===== config.mk =====
export PLATFORM = asap7
export DESIGN_NAME = apb_master_nslv
export DESIGN_NICKNAME = d
export VERILOG_FILES = /design/src/rtl/apb_pkg.sv /design/src/rtl/apb_addr_decoder.sv /design/src/rtl/apb_master_nslv.sv
export SDC_FILE = /design/constraint.sdc
export NUM_CORES = 1
export LEC_CHECK = 0
export BUFFER_PORTS_ARGS = -buffer_cell BUFx2_ASAP7_75t_R
export CAP_MARGIN = 20
export CORE_ASPECT_RATIO = 0.8
export CORE_MARGIN = 1
export CORE_UTILIZATION = 35
export CORNER = BC
export DETAILED_ROUTE_END_ITERATION = 8
export PLACE_DENSITY = 0.67
export SLEW_MARGIN = 20
export SYNTH_ARGS = -nofsm -noshare
export SYNTH_HDL_FRONTEND = slang
export SYNTH_SLANG_ARGS = --single-unit

===== constraint.sdc =====
# times in ps, capacitances in fF
create_clock -name PCLK -period 300 [get_ports PCLK]
set_input_delay 60 -clock PCLK [delete_from_list [all_inputs] [get_ports PCLK]]
set_output_delay 60 -clock PCLK [all_outputs]
set_load 2 [all_outputs]

===== src/rtl/apb_pkg.sv =====
// Shared definitions for the multi-slave APB master: FSM state encoding and
// default parameter values.
package apb_pkg;

  typedef enum logic [1:0] {
    IDLE   = 2'd0,
    SETUP  = 2'd1,
    ACCESS = 2'd2
  } apb_state_e;

  localparam int APB_ADDR_WIDTH     = 32;
  localparam int APB_DATA_WIDTH     = 32;
  localparam int APB_NUM_SLAVES     = 4;
  localparam int APB_SLV_ADDR_BITS  = 12;
  localparam int APB_TIMEOUT_CYCLES = 16;

endpackage


===== src/rtl/apb_addr_decoder.sv =====
// Combinational address decoder: maps an address onto a one-hot slave select
// (each slave owns a 2^SLV_ADDR_BITS byte region) and flags unmapped addresses.
module apb_addr_decoder
  import apb_pkg::*;
#(
  parameter int ADDR_WIDTH    = APB_ADDR_WIDTH,
  parameter int NUM_SLAVES    = APB_NUM_SLAVES,
  parameter int SLV_ADDR_BITS = APB_SLV_ADDR_BITS
) (
  input  logic [ADDR_WIDTH-1:0] addr,
  output logic [NUM_SLAVES-1:0] sel,
  output logic                  dec_err
);

  logic [ADDR_WIDTH-1:0] idx;

  always_comb begin
    idx     = addr >> SLV_ADDR_BITS;
    dec_err = (idx >= ADDR_WIDTH'(NUM_SLAVES));
    sel     = '0;
    for (int i = 0; i < NUM_SLAVES; i++) begin
      sel[i] = (idx == ADDR_WIDTH'(i));
    end
  end

endmodule


===== src/rtl/apb_master_nslv.sv =====
// APB master driving NUM_SLAVES PSEL lines with IDLE/SETUP/ACCESS sequencing.
// Optional ACCESS wait-state timeout is enabled by defining APB_TIMEOUT_EN.
module apb_master_nslv
  import apb_pkg::*;
#(
  parameter int ADDR_WIDTH     = APB_ADDR_WIDTH,
  parameter int DATA_WIDTH     = APB_DATA_WIDTH,
  parameter int NUM_SLAVES     = APB_NUM_SLAVES,
  parameter int SLV_ADDR_BITS  = APB_SLV_ADDR_BITS,
  parameter int TIMEOUT_CYCLES = APB_TIMEOUT_CYCLES
) (
  input  logic                             PCLK,
  input  logic                             PRESETn,
  input  logic                             transfer,
  input  logic                             write_read,
  input  logic [ADDR_WIDTH-1:0]            addr_in,
  input  logic [DATA_WIDTH-1:0]            wdata_in,
  input  logic [DATA_WIDTH/8-1:0]          strb_in,
  input  logic [NUM_SLAVES*DATA_WIDTH-1:0] PRDATA,
  input  logic [NUM_SLAVES-1:0]            PREADY,
  input  logic [NUM_SLAVES-1:0]            PSLVERR,
  output logic [ADDR_WIDTH-1:0]            PADDR,
  output logic [NUM_SLAVES-1:0]            PSEL,
  output logic                             PENABLE,
  output logic                             PWRITE,
  output logic [DATA_WIDTH-1:0]            PWDATA,
  output logic [DATA_WIDTH/8-1:0]          PSTRB,
  output logic [DATA_WIDTH-1:0]            rdata_out,
  output logic                             transfer_done,
  output logic                             error,
  output logic                             busy
);

  apb_state_e state, state_nxt;

  logic [NUM_SLAVES-1:0] dec_sel;
  logic                  dec_err;
  logic                  armed;
  logic                  capture;
  logic                  finish_ok;
  logic                  dec_fail;
  logic                  sel_ready;
  logic                  sel_slverr;
  logic [DATA_WIDTH-1:0] sel_rdata;

  apb_addr_decoder #(
    .ADDR_WIDTH   (ADDR_WIDTH),
    .NUM_SLAVES   (NUM_SLAVES),
    .SLV_ADDR_BITS(SLV_ADDR_BITS)
  ) u_dec (
    .addr   (addr_in),
    .sel    (dec_sel),
    .dec_err(dec_err)
  );

  // PSEL is one-hot, so masking with it ignores every unselected slave.
  assign sel_ready  = |(PREADY & PSEL);
  assign sel_slverr = |(PSLVERR & PSEL);

  always_comb begin
    sel_rdata = '0;
    for (int i = 0; i < NUM_SLAVES; i++) begin
      if (PSEL[i]) sel_rdata = PRDATA[i*DATA_WIDTH +: DATA_WIDTH];
    end
  end

  assign PENABLE = (state == ACCESS);
  assign busy    = (state != IDLE);

`ifdef APB_TIMEOUT_EN
  localparam int TMO_W = $clog2(TIMEOUT_CYCLES + 1);
  logic [TMO_W-1:0] tmo_cnt;
  logic             tmo_hit;
`endif

  always_comb begin
    state_nxt = state;
    capture   = 1'b0;
    finish_ok = 1'b0;
    dec_fail  = 1'b0;
`ifdef APB_TIMEOUT_EN
    tmo_hit   = 1'b0;
`endif
    unique case (state)
      IDLE: begin
        // armed holds off any new command until the second edge after reset.
        if (armed && transfer) begin
          if (dec_err) begin
            dec_fail = 1'b1;
          end else begin
            capture   = 1'b1;
            state_nxt = SETUP;
          end
        end
      end
      SETUP: state_nxt = ACCESS;
      ACCESS: begin
        if (sel_ready) begin
          finish_ok = 1'b1;
          if (transfer && !dec_err) begin
            capture   = 1'b1;
            state_nxt = SETUP;
          end else begin
            state_nxt = IDLE;
          end
        end
`ifdef APB_TIMEOUT_EN
        else if (tmo_cnt == TMO_W'(TIMEOUT_CYCLES - 1)) begin
          tmo_hit   = 1'b1;
          state_nxt = IDLE;
        end
`endif
      end
      default: state_nxt = IDLE;
    endcase
  end

  always_ff @(posedge PCLK or negedge PRESETn) begin
    if (!PRESETn) begin
      state         <= IDLE;
      armed         <= 1'b0;
      PADDR         <= '0;
      PSEL          <= '0;
      PWRITE        <= 1'b0;
      PWDATA        <= '0;
      PSTRB         <= '0;
      rdata_out     <= '0;
      transfer_done <= 1'b0;
      error         <= 1'b0;
    end else begin
      state         <= state_nxt;
      armed         <= 1'b1;
      transfer_done <= 1'b0;
      if (capture) begin
        PADDR  <= addr_in;
        PSEL   <= dec_sel;
        PWRITE <= write_read;
        PWDATA <= wdata_in;
        PSTRB  <= write_read ? strb_in : '0;
      end else if (state_nxt == IDLE) begin
        PSEL <= '0;
      end
      if (finish_ok) begin
        transfer_done <= 1'b1;
        error         <= sel_slverr;
        if (!PWRITE) rdata_out <= sel_rdata;
      end
      if (dec_fail) begin
        transfer_done <= 1'b1;
        error         <= 1'b1;
      end
`ifdef APB_TIMEOUT_EN
      if (tmo_hit) begin
        transfer_done <= 1'b1;
        error         <= 1'b1;
      end
`endif
    end
  end

`ifdef APB_TIMEOUT_EN
  // Counts consecutive stalled ACCESS cycles; cleared whenever ACCESS ends.
  always_ff @(posedge PCLK or negedge PRESETn) begin
    if (!PRESETn) begin
      tmo_cnt <= '0;
    end else if (state == ACCESS && !sel_ready && !tmo_hit) begin
      tmo_cnt <= tmo_cnt + 1'b1;
    end else begin
      tmo_cnt <= '0;
    end
  end
`endif

endmodule

== Word-level counts from Yosys, hierarchy flattened ==
Index checks and enable logic that the tools add are counted.

* Flip-flop bits (word level): 110
* Output and inout bits: 109
* Logic and storage cells: 57

* $lt $le $gt $ge: 1
* Eq/ne operators: 5
* Muxes and demuxes: 26
* Bitwise operators: 3
* Reductions and logical operators: 12

{| class="wikitable"
|+ Operator list
! cell !! count
|-
| $mux W32 || 4
|-
| $eq A20 B2 Y1 const B || 2
|-
| $logic_not A32 Y1 || 1
|-
| $eq A20 B1 Y1 const B || 1
|-
| $ge A20 B3 Y1 const B || 1
|-
| $mux W1 || 14
|-
| $mux W4 || 3
|-
| $and A4 B4 Y4 || 2
|-
| $reduce_or A4 Y1 || 2
|-
| $mux W2 || 3
|-
| $pmux W2 S3 || 1
|-
| $reduce_bool A2 Y1 || 3
|-
| $logic_not A2 Y1 || 2
|-
| $eq A2 B1 Y1 const B || 1
|-
| $eq A2 B2 Y1 const B || 1
|-
| $logic_and A1 B1 Y1 || 2
|-
| $pmux W1 S2 || 1
|-
| $reduce_and A2 Y1 || 1
|-
| $logic_not A1 Y1 || 1
|-
| $not A1 Y1 || 1
|}

== Depth between registers and ports, before layout ==
Gate-level depths: netlist of the first run.

* Word-level depth: 9
* Mapped depth: 7
* Mapped depth without buffers: 6

== Modules after synthesis ==
From an unflattened synthesis of the first run, not the netlist that was laid out.

* Cells, all modules: 570
* Area total of the unflattened synthesis: 82.931 um^2

{| class="wikitable"
|+ Modules (own cells, without submodules)
! module !! instances !! cells an instance !! area an instance (um^2)
|-
| apb_master_nslv || 1 || 556 || 81.400
|-
| apb_addr_decoder || 1 || 14 || 1.531
|}

== Worst setup path after synthesis of the first run ==
Ideal clock, no wire load.

* Path kind: register -> register
* From: reg PSEL[2]
* To: reg PADDR[21]
* Setup time: 14.6 ps
* Arrival time: 186.4 ps
* Path slack: 99.0 ps
* Stages on the path, launching flop included: 8
* Path buffers: 2
* Cell sequence: DFFASRHQNx1 INVx2 AO22x1 OA31x2 NAND2x2 BUFx3 BUFx6f AND2x4

* Word-level cells in the longest chain between the ends: 4

{| class="wikitable"
|+ Ends and longest elaborated chain
! element !! line !! RTL
|-
| from (decl) || apb_master_nslv.sv:23 || <nowiki>output logic [NUM_SLAVES-1:0] PSEL,</nowiki>
|-
| from (signal assigned) || apb_master_nslv.sv:136 || <nowiki>PSEL <= dec_sel;</nowiki>
|-
| $and A4 B4 Y4 || apb_master_nslv.sv:57 || <nowiki>assign sel_ready = |(PREADY & PSEL);</nowiki>
|-
| $reduce_or A4 Y1 || apb_master_nslv.sv:57 ||
|-
| $mux W1 || apb_master_nslv.sv:98 || <nowiki>if (sel_ready) begin</nowiki>
|-
| $pmux W1 S2 || apb_master_nslv.sv:84 || <nowiki>unique case (state)</nowiki>
|-
| to (signal assigned) || apb_master_nslv.sv:135 || <nowiki>PADDR <= addr_in;</nowiki>
|-
| to (decl) || apb_master_nslv.sv:22 || <nowiki>output logic [ADDR_WIDTH-1:0] PADDR,</nowiki>
|}

No other way between the ends.
A chain may end at the register's enable or synchronous reset.

== Worst setup path after layout of the first run ==
* From: reg PSEL[3]
* To: reg rdata_out[1]

* Word-level cells in the longest chain between the ends: 5
* Elaborated cells between the ends (all ways): 6

{| class="wikitable"
|+ Ends and longest elaborated chain
! element !! line !! RTL
|-
| $and A4 B4 Y4 || apb_master_nslv.sv:57 ||
|-
| $reduce_or A4 Y1 || apb_master_nslv.sv:57 ||
|-
| $mux W1 || apb_master_nslv.sv:98 ||
|-
| $mux W1 || apb_master_nslv.sv:84 ||
|-
| $reduce_and A2 Y1 (no line) || n/a ||
|-
| to (signal assigned) || apb_master_nslv.sv:146 || <nowiki>if (!PWRITE) rdata_out <= sel_rdata;</nowiki>
|-
| to (decl) || apb_master_nslv.sv:28 || <nowiki>output logic [DATA_WIDTH-1:0] rdata_out,</nowiki>
|}

Several ways; a longest one is shown, not always the timed one.

==> metrics.cfg, run 1 <==
[synth]
ys_seq_area_share_pct=51.6
synth_top_area_cell=DFFASRHQNx1
synthTopCellsByCount=DFFASRHQNx1 (110), INVx1 (110), AO21x1 (85), AND3x1 (46), BUFx2 (40)
syn-mean-instance-area_sq_um=0.147
synth_top_area_share_pct=51.6
synthSimpleGateAreaFrac_pct=10.2
synthXorXnorAreaFrac_pct=0
yosysUniqueCellTypes=28
yosys_warnings=1
synth_comb_area_leader=compound AO/OA/AOI/OAI gates
ys_top_cells_by_area=DFFASRHQNx1 (52%), AO21x1 (9.2%), AO221x1 (6.0%)
ys_ff_latch=110
synth-compound-area-share_pct=27.9
ys.flop_type=DFFASRHQNx1
async_flop_share_pct=100
syn_area_sq_um=80.9
yosys.area_share.adder_pct=0
synthCells=549

[power_and_ir_drop]
p_leak_nw=59.4
irDropWorstVdd_uv=2330
power.density_mw_per_mm2=6130

[timing]
final.min_clock_period_ps=237
relSlewSlack_pct=64.1
rsz0062_at_grt=false
hold_viol_final=0
tns_ps=0
slew_violations=0
period_share_pct=78.9
skew_ps=3.63
max_freq_ghz=4.22
tightest_slew_ps=115
setup_viol=0

[cells_and_area]
antennaDiodeCount=0
syn_to_final_growth_pct=38.1
final_util_pct=48.8
stdcell_area_sq_um=112
layout.nets=1165
drive_above_1_share_pct=45.7

[status]
outcome=finished, final reports clean

[clock_network]
cts.sinks=110
post_cts_resized=0
cts-root-buf=BUFx4
cts_tree=done
cts-hold-fix-buffers=0
cts_setup_buffers=0
clock_latency_ps=50
cts_buffers=9
path_clk_slew_ps=24
cts.path.max_buffers=2
htreeDepth=3

[job]
cap_violations=0

[die]
io_pins=317
dieHeight_um=15.6
rows=50
dieArea_sq_um=296
initial_core_util_pct=35.3
die_w_um=19.0
core-area_sq_um=229

[placed_design]
placed_area_sq_um=110
numPortBuffers=316
place.gp.congestion=0.606
dpl.hpwl_mm=1.76

[drt]
dr.pass1.iters=5
vias_per_cell=6.69
drcViolationCount=0
vias=7107
first_iter_violations=178
wl_mm=2.27
wl_per_cell_um=2.14
antenna_left=0

[worst_setup_path]
cpMaxStageDelayCell=DFFASRHQNx1
cpMostUsedCell=BUFx3
worst-path-max-fanout=36
crit_path_start_kind=flip-flop
cp.arrival_ps=274
worstPathCellList=INVx2 -> BUFx3 -> AOI22x1 -> AO21x1 -> NOR2x1 -> BUFx3 -> OA22x2
reg2reg_slack_ps=63
path_class=reg2reg
crit_required_ps=337
slowest_delay_ps=48
cp-end-kind=flip-flop

[global_routing]
grt_use_m3_pct=16.4
grt_pass1_wl_mm=3.47
track_usage_pct=9.08
grt_pass1_vias=6803
grt_util_m4_pct=5.23
busiest_layer=M2
grt_max_degree=53
m2_usage_pct=19.6
grt.overflow.total=0

[min_path]
min_path_type=in2async

[power breakdown]
part | switching (mW) | internal [mW]
Combinational | 0.0459 | 0.0491
Sequential | 0.000217 | 0.298
Clock | 0.197 | 0.0942
[cells by family (layout without fill, tap and decap cells)]
kind of cell	after synthesis	in the layout
buf+inv	157	460
flops	110	110
compound gates	196	196
simple gates	85	85
other cells	1	111
[layout by cell type (no fill, tap or decap), types with 10 or more instances in the layout]
cell | synthesis | final
TIEHIx1 | 1 | 111
DFFASRHQNx1 | 110 | 110
AO21x1 | 85 | 85
AND3x1 | 46 | 46
INVx1 | 110 | 110
AND2x4 | 10 | 10
OA22x2 | 32 | 32
AO221x1 | 33 | 33
OA211x2 | 33 | 33
BUFx2 | 40 | 317
AND2x2 | 10 | 10
[critical path: cells and delay by family (launching register included)]
family	cells	cell delay, ps
AO/OA/AOI/OAI	3	80
buffers and inverters	3	71
AND/OR/NAND/NOR	1	10
flip-flops	1	48
[metrics by stage]
step                worst slack [ps]  total power, mW  hold WS (ps)  std cells
floorplan                       99.0            0.329          43.1        659
global placement                59.9            0.403          47.5       1046
detailed placement              56.6            0.403          46.9       1046
CTS                             63.7            0.692          15.2       1062
global route                    53.7            0.711          12.3       1062
finish                          63.2            0.685          14.8       1062
[routing by layer]
layer  up-vias  wire length, um  part of all wire (%)
M2        3692              821                    36
M6           2                0                     0
M3         604              951                    42
M5           4              180                   7.9
M4         198              315                    14
M1        2607                -                     -
M7           -                0                     0
[worst paths after layout]
| kind | startpoint | to | cells after the start |
|---|---|---|---|
| max in group asynchronous | PRESETn | error | 2 |
| setup / recovery | PSEL[3] | rdata_out[1] | 7 |
| hold / removal | PRESETn | PWDATA[0] | 1 |
| setup reg to reg | PSEL[3] | rdata_out[1] | 7 |
| min in group PCLK | wdata_in[26] | PWDATA[26] | 2 |
| hold reg to reg | armed | error | 2 |
[cell type report]
cell class	count	area (sq um)
clock buffers	10	0.991
tie cells	111	4.86
well taps	100	2.92
fillers	1235	117
inverters	115	5.10
clock inverters	6	0.831
flip-flops and latches	110	41.7
multi-input cells	281	30.9
repair buffers	329	24.4
[state kept, by name (all words and copies together), names as in the netlist]
signal and flops:
PSEL 4, PADDR 32, armed 1, state 2, PSTRB 4, PWRITE 1
transfer_done 1, error 1, rdata_out 32, PWDATA 32
(Power assumes the default switching activity.)
==> run 2, diff against run 1 <==
--- a/config.mk
+++ b/config.mk
@@ -5,6 +5,7 @@
 export SDC_FILE = /design/constraint.sdc
 export NUM_CORES = 1
 export LEC_CHECK = 0
+export ABC_AREA = 1
 export BUFFER_PORTS_ARGS = -buffer_cell BUFx2_ASAP7_75t_R
 export CAP_MARGIN = 20
 export CORE_ASPECT_RATIO = 0.8
@@ -12,7 +13,7 @@
 export CORE_UTILIZATION = 35
 export CORNER = BC
 export DETAILED_ROUTE_END_ITERATION = 8
-export PLACE_DENSITY = 0.67
+export PLACE_DENSITY = 0.64
 export SLEW_MARGIN = 20
 export SYNTH_ARGS = -nofsm -noshare
 export SYNTH_HDL_FRONTEND = slang
==> constraint.sdc (replaced) <==
# times in ps, capacitances in fF
create_clock -name PCLK -period 230 [get_ports PCLK]
set_input_delay 46 -clock PCLK [delete_from_list [all_inputs] [get_ports PCLK]]
set_output_delay 46 -clock PCLK [all_outputs]
set_load 2 [all_outputs]
==> run 2 against run 1 <==
  * Register-to-register slack got worse by 46 ps
  * Power rose by 41%
  * Clock-buffer cell count is 1 lower
  * Sequential cell count is the same
  * Via count up 11%
  * Die area grew 24%
  * First-iteration DRC count down 39%
==> metrics.cfg, run 2 <==
[worst_setup_path]
cp-end-kind=output pin
slowest_delay_ps=58
worstPathCellList=INVx4 -> BUFx6f -> BUFx3
cp.arrival_ps=176
crit_path_start_kind=flip-flop
path_class=reg2out
cpLargestDelayFamily=flip-flops
crit_required_ps=184
cpMaxStageDelayCell=DFFASRHQNx1
critPathBufInv=3
worst-path-max-fanout=35

[global_routing]
grt.overflow.total=0
grt_pass1_vias=7722
grt_pass1_wl_mm=3.94
grt_max_degree=36
track_usage_pct=8.31

[synth]
syn-mean-instance-area_sq_um=0.146
synth_top_area_cell=DFFASRHQNx1
ys_top_cells_by_area=DFFASRHQNx1 (40%), NAND2x2 (11%), OAI21x1 (11%)
synth_top_area_share_pct=40.5
yosys_warnings=1
syn_area_sq_um=103
yosysUniqueCellTypes=26
ys.flop_type=DFFASRHQNx1
yosysMostFrequentCell=INVx1
synthTopCellsByCount=INVx1 (114), DFFASRHQNx1 (110), OAI21x1 (93), NAND2x2 (79), AO21x1 (66)
ys_seq_area_share_pct=40.5
ys_ff_latch=110
synthCells=704
async_flop_share_pct=100

[min_path]
min_path_type=in2reg

[cells_and_area]
antennaDiodeCount=0
top_regs=PADDR (32), PWDATA (32), rdata_out (32)
final_cell_mix=BUFx2 (315), INVx1 (113), TIEHIx1 (111)
stdcell_area_sq_um=136
layout_commonest_cell=BUFx2
layout.nets=1335
syn_to_final_growth_pct=31.8
drive_above_1_share_pct=45.2

[clock_network]
cts-hold-fix-buffers=0
htreeDepth=3
cts_buffers=9
cts.sinks=110
path_clk_slew_ps=31
cts.path.max_buffers=2
clock_latency_ps=52
cts-root-buf=BUFx4
cts_tree=done

[power_and_ir_drop]
p_comb_share_pct=16.4
finalPower_uw=963
p_switching_uw=377
p_leak_nw=80.6
seq_power_share_pct=40.4
p_clk_share_pct=43.2
power.internal_uw=586
sw_frac_of_total_pct=39.2
power.density_mw_per_mm2=7090
irDropWorstVdd_uv=4390

[timing]
skew_ps=4.98
setup_viol=0
tightest_slew_ps=100
finalHoldWorstSlack_ps=3.06
final.min_clock_period_ps=222
period_share_pct=96.3
tns_ps=0
slew_violations=0
max_freq_ghz=4.51
hold_viol_final=0
rsz0062_at_grt=false
relSlewSlack_pct=68.7

[drt]
antenna_left=0
dr.pass1.iters=4
vias=7922
drcViolationCount=0
wl_mm=2.53
vias_per_cell=6.37
wl_per_cell_um=2.03
first_iter_violations=109

[die]
rows=56
initial_core_util_pct=35.7
core-area_sq_um=289
dieArea_sq_um=367
die_w_um=21.2
io_pins=317
dieHeight_um=17.3

[job]
cap_violations=0

[placed_design]
dpl.hpwl_mm=2.04
place.gp.congestion=0.565
placed_area_sq_um=133
numPortBuffers=316

[status]
outcome=finished, final reports clean

[run 2: cell count changes after synthesis, moves of 12 or more]
cell and delta:
NOR2x1 +15, OA211x2 -33, NAND2x2 +78, AO21x1 -19
NAND3x1 +53, AND3x1 -44, AOI22x1 +32, AND2x2 +13
OAI21x1 +92, NAND2x1 +12, OA21x2 +31, OA22x2 -32
AO221x1 -33
[run 2: area by class of cell]
class	instances	area [sq um]
Clock buffer	9	0.919
Clock inverter	7	1.59
Fill cell	1561	153
Inverter	120	5.39
Multi-Input combinational cell	422	50.9
Sequential cell	110	41.7
Tap cell	112	3.27
Tie cell	111	4.86
Timing Repair Buffer	353	27.2
[run 2: path summary, 6_finish.rpt]
kind | cells after the start | endpoint | from | slack [ps]
min in group asynchronous | 1 | PWDATA[5] | PRESETn | 6
hold / removal | 3 | rdata_out[22] | PRDATA[118] | 3
max in group asynchronous | 2 | rdata_out[9] | PRESETn | 157
setup / recovery | 3 | PSEL[3] | PSEL[3] | 8
hold reg to reg | 3 | PWDATA[11] | PWDATA[11] | 47
setup reg to reg | 6 | PWDATA[28] | state[1] | 17
[run 2: cells by family (layout without fill, tap and decap cells)]
group                  after synthesis  in the layout  synth area share (%)
flip-flops                         110            110                  40.5
AO/OA/AOI/OAI                      231            231                  24.9
AND/OR/NAND/NOR                    191            191                  24.5
buffers and inverters              171            489                  10.1
other                                1            111                0.0424
[run 2: what timing repair did]
| action | 4_1_cts | 5_1_grt |
|---|---|---|
| resized for setup | 1 | 3 |
| setup buffers | 1 | 1 |
| setup endpoints to repair | 2 | 3 |
[run 2: worst register-to-register path, stage by stage (launching register included)]
cell,delay (ps)
DFFASRHQNx1,58
INVx1,16
OR4x1,33
OAI21x1,14
BUFx3,40
NAND3x1,29
NAND2x2,10
[run 2: power groups by stage]
stage	registers, mW	logic (mW)	clock network, mW
after floorplan	0.403	0.0507	0
after global routing	0.389	0.166	0.448
after detailed placement	0.403	0.158	0
after global placement	0.403	0.157	0
final	0.389	0.158	0.416
after CTS	0.389	0.158	0.426
[run 2: stage by stage]
| stage | worst slack (ps) | instances | utilization [%] |
|---|---|---|---|
| CTS | 2.28 | 1243 | 46.9 |
| global placement | 24.0 | 1226 | 46.0 |
| finish | 8.50 | 1244 | 47.0 |
| floorplan | 37.6 | 814 | - |
| global route | 1.33 | 1244 | 47.0 |
| detailed placement | 22.4 | 1226 | 46.0 |
[run 2: routing by layer]
metal  routed length (um)  up-vias  GRT usage, %
M1                      -     3004             -
M2                    942     4216          18.3
M3                   1110      517          15.4
M4                    308      185          4.29
M5                    166        0          3.22
M6                      0        0             0
M7                      0        -             0
==> run 3, diff against run 2 <==
==> constraint.sdc (replaced) <==
# times in ps, capacitances in fF
create_clock -name PCLK -period 240 [get_ports PCLK]
set_input_delay 48 -clock PCLK [delete_from_list [all_inputs] [get_ports PCLK]]
set_output_delay 48 -clock PCLK [all_outputs]
set_load 2 [all_outputs]
==> run 3 against run 2 <==
  * Global-route usage decreased by 0.083 points
  * Clock power decreased by 7.7%
  * Power decreased by 5.7%
  * Worst setup slack improved by 1.1 ps
  * Routed wire length decreased by 0.87%
  * Sequential power decreased by 4%
  * Sequential share of layout area increased by 0.26 points
  * Via count increased by 0.56%
  * Combinational power decreased by 4%
  * Critical path type unchanged
  * Critical endpoint is now PSEL[2]
  * Highest routed layer unchanged
==> metrics.cfg, run 3 (synthesis gave the netlist of run 2 again) <==
[drt]
wl_m4_um=327
vias_per_cell=6.45
dr.pass1.iters=3
wl_per_cell_um=2.03
dr_wl_m3_mm=1.06
drcViolationCount=0
first_iter_violations=149
wl_mm=2.51
wl_m2_um=927
antenna_left=0
vias=7966

[worst_setup_path]
worst-path-max-fanout=35
crit_path_start_kind=flip-flop
crit_required_ps=192
cp.arrival_ps=182
cp-end-kind=output pin
path_class=reg2out

[job]
cap_violations=0

[power_and_ir_drop]
irDropWorstVdd_uv=4550
seq_power_share_pct=41.0
p_comb_share_pct=16.7
p_switching_uw=350
sw_frac_of_total_pct=38.5
power.density_mw_per_mm2=6740
p_clk_share_pct=42.3
finalPower_uw=908
power.internal_uw=558
p_leak_nw=79.5

[clock_network]
path_clk_slew_ps=28
cts.path.max_buffers=2
cts_tree=done
htreeDepth=3
cts_buffers=9
cts-root-buf=BUFx4
clock_latency_ps=51
cts.sinks=110

[cells_and_area]
final_cell_mix=BUFx2 (316), INVx1 (113), TIEHIx1 (111)
layout_commonest_cell=BUFx2
antennaDiodeCount=0
top_regs=PADDR (32), PWDATA (32), rdata_out (32)
multi_input_area_sq_um=50.9
nFillCells=1554
seqCellArea_sq_um=41.7
layout.nets=1326
drive_above_1_share_pct=44.8
syn_to_final_growth_pct=30.7

[timing]
max_freq_ghz=4.34
hold_viol_final=0
tightest_slew_ps=162
final.min_clock_period_ps=230
tns_ps=0
rsz0062_at_grt=false
slew_violations=0
period_share_pct=96.0
relSlewSlack_pct=49.5
skew_ps=4.07
setup_viol=0

[die]
rows=56
die_w_um=21.2
dieArea_sq_um=367
core-area_sq_um=289
io_pins=317
dieHeight_um=17.3
initial_core_util_pct=35.7

[global_routing]
track_usage_pct=8.23
grt_pass1_vias=7592
grt_max_degree=80
grt_pass1_wl_mm=3.89
grt.overflow.total=0

[placed_design]
numPortBuffers=316
dpl.hpwl_mm=1.97
place.gp.congestion=0.565

[status]
outcome=finished, final reports clean

[min_path]
min_path_type=in2reg

-- run 3: cell types whose count changed in the layout (fill, tap and decap cells not counted), moves of 2 or more --
cell and change:
BUFx6f -7, BUFx3 -3, BUFx4f -2, INVx5 +2, INVx4 -2
-- run 3: final timing paths --
| check | end | cells past startpoint | slack (ps) | from |
|---|---|---|---|---|
| max | PSEL[2] | 3 | 10 | PSEL[2] |
| min | rdata_out[22] | 3 | 6 | PRDATA[118] |
| max reg2reg | PADDR[12] | 7 | 14 | state[1] |
| min reg2reg | PADDR[17] | 2 | 47 | PADDR[17] |
| max in group asynchronous | rdata_out[9] | 2 | 181 | PRESETn |
| min in group asynchronous | PWDATA[9] | 2 | 8 | PRESETn |
-- run 3: power by group through the flow --
stage	combinational, mW	sequential, mW	clock, mW
2_1_floorplan	0.0486	0.386	0
3_3_place_gp	0.151	0.386	0
3_5_place_dp	0.151	0.386	0
4_1_cts	0.152	0.373	0.397
5_1_grt	0.159	0.373	0.413
6_report	0.151	0.373	0.384
-- run 3: critical path, stage by stage (launching register included) --
cell	delay, ps
DFFASRHQNx1	56
INVx3	10
BUFx3	27
BUFx2	26
-- run 3: cell type report --
class	count	area share (%)
clock inverter	7	0.996
multi-input combinational	422	37.8
inverter	120	4.01
tie	111	3.60
tap	112	2.42
clock buffer	9	0.682
sequential	110	31.0
timing repair buffer	344	19.5
-- run 3: repair_timing --
action                                  CTS  global route
resized for setup                         3             0
hold buffers                              0             0
setup buffers                             1             2
endpoints found under the setup margin    1             2
-- run 3: metal layers --
layer / track usage, % / up-vias / part of all wire, %
M5: 3.64 / 0 / 7.5
M3: 14.6 / 549 / 42
M4: 4.56 / 184 / 13
M7: 0 / - / 0
M6: 0 / 0 / 0
M1: - / 2986 / -
M2: 18.2 / 4247 / 37
-- run 3: per-stage QoR --
step / utilization, % / instances / area (sq um) / hold WS (ps) / worst slack (ps)
floorplan: - / 814 / 108 / 31.1 / 47.6
global placement: 45.7 / 1216 / 132 / 45.9 / 29.6
detailed placement: 45.7 / 1216 / 132 / 45.8 / 28.5
CTS: 46.5 / 1233 / 135 / 5.08 / 4.14
global route: 46.6 / 1235 / 135 / 2.29 / 0.430
finish: 46.6 / 1235 / 135 / 5.94 / 9.59
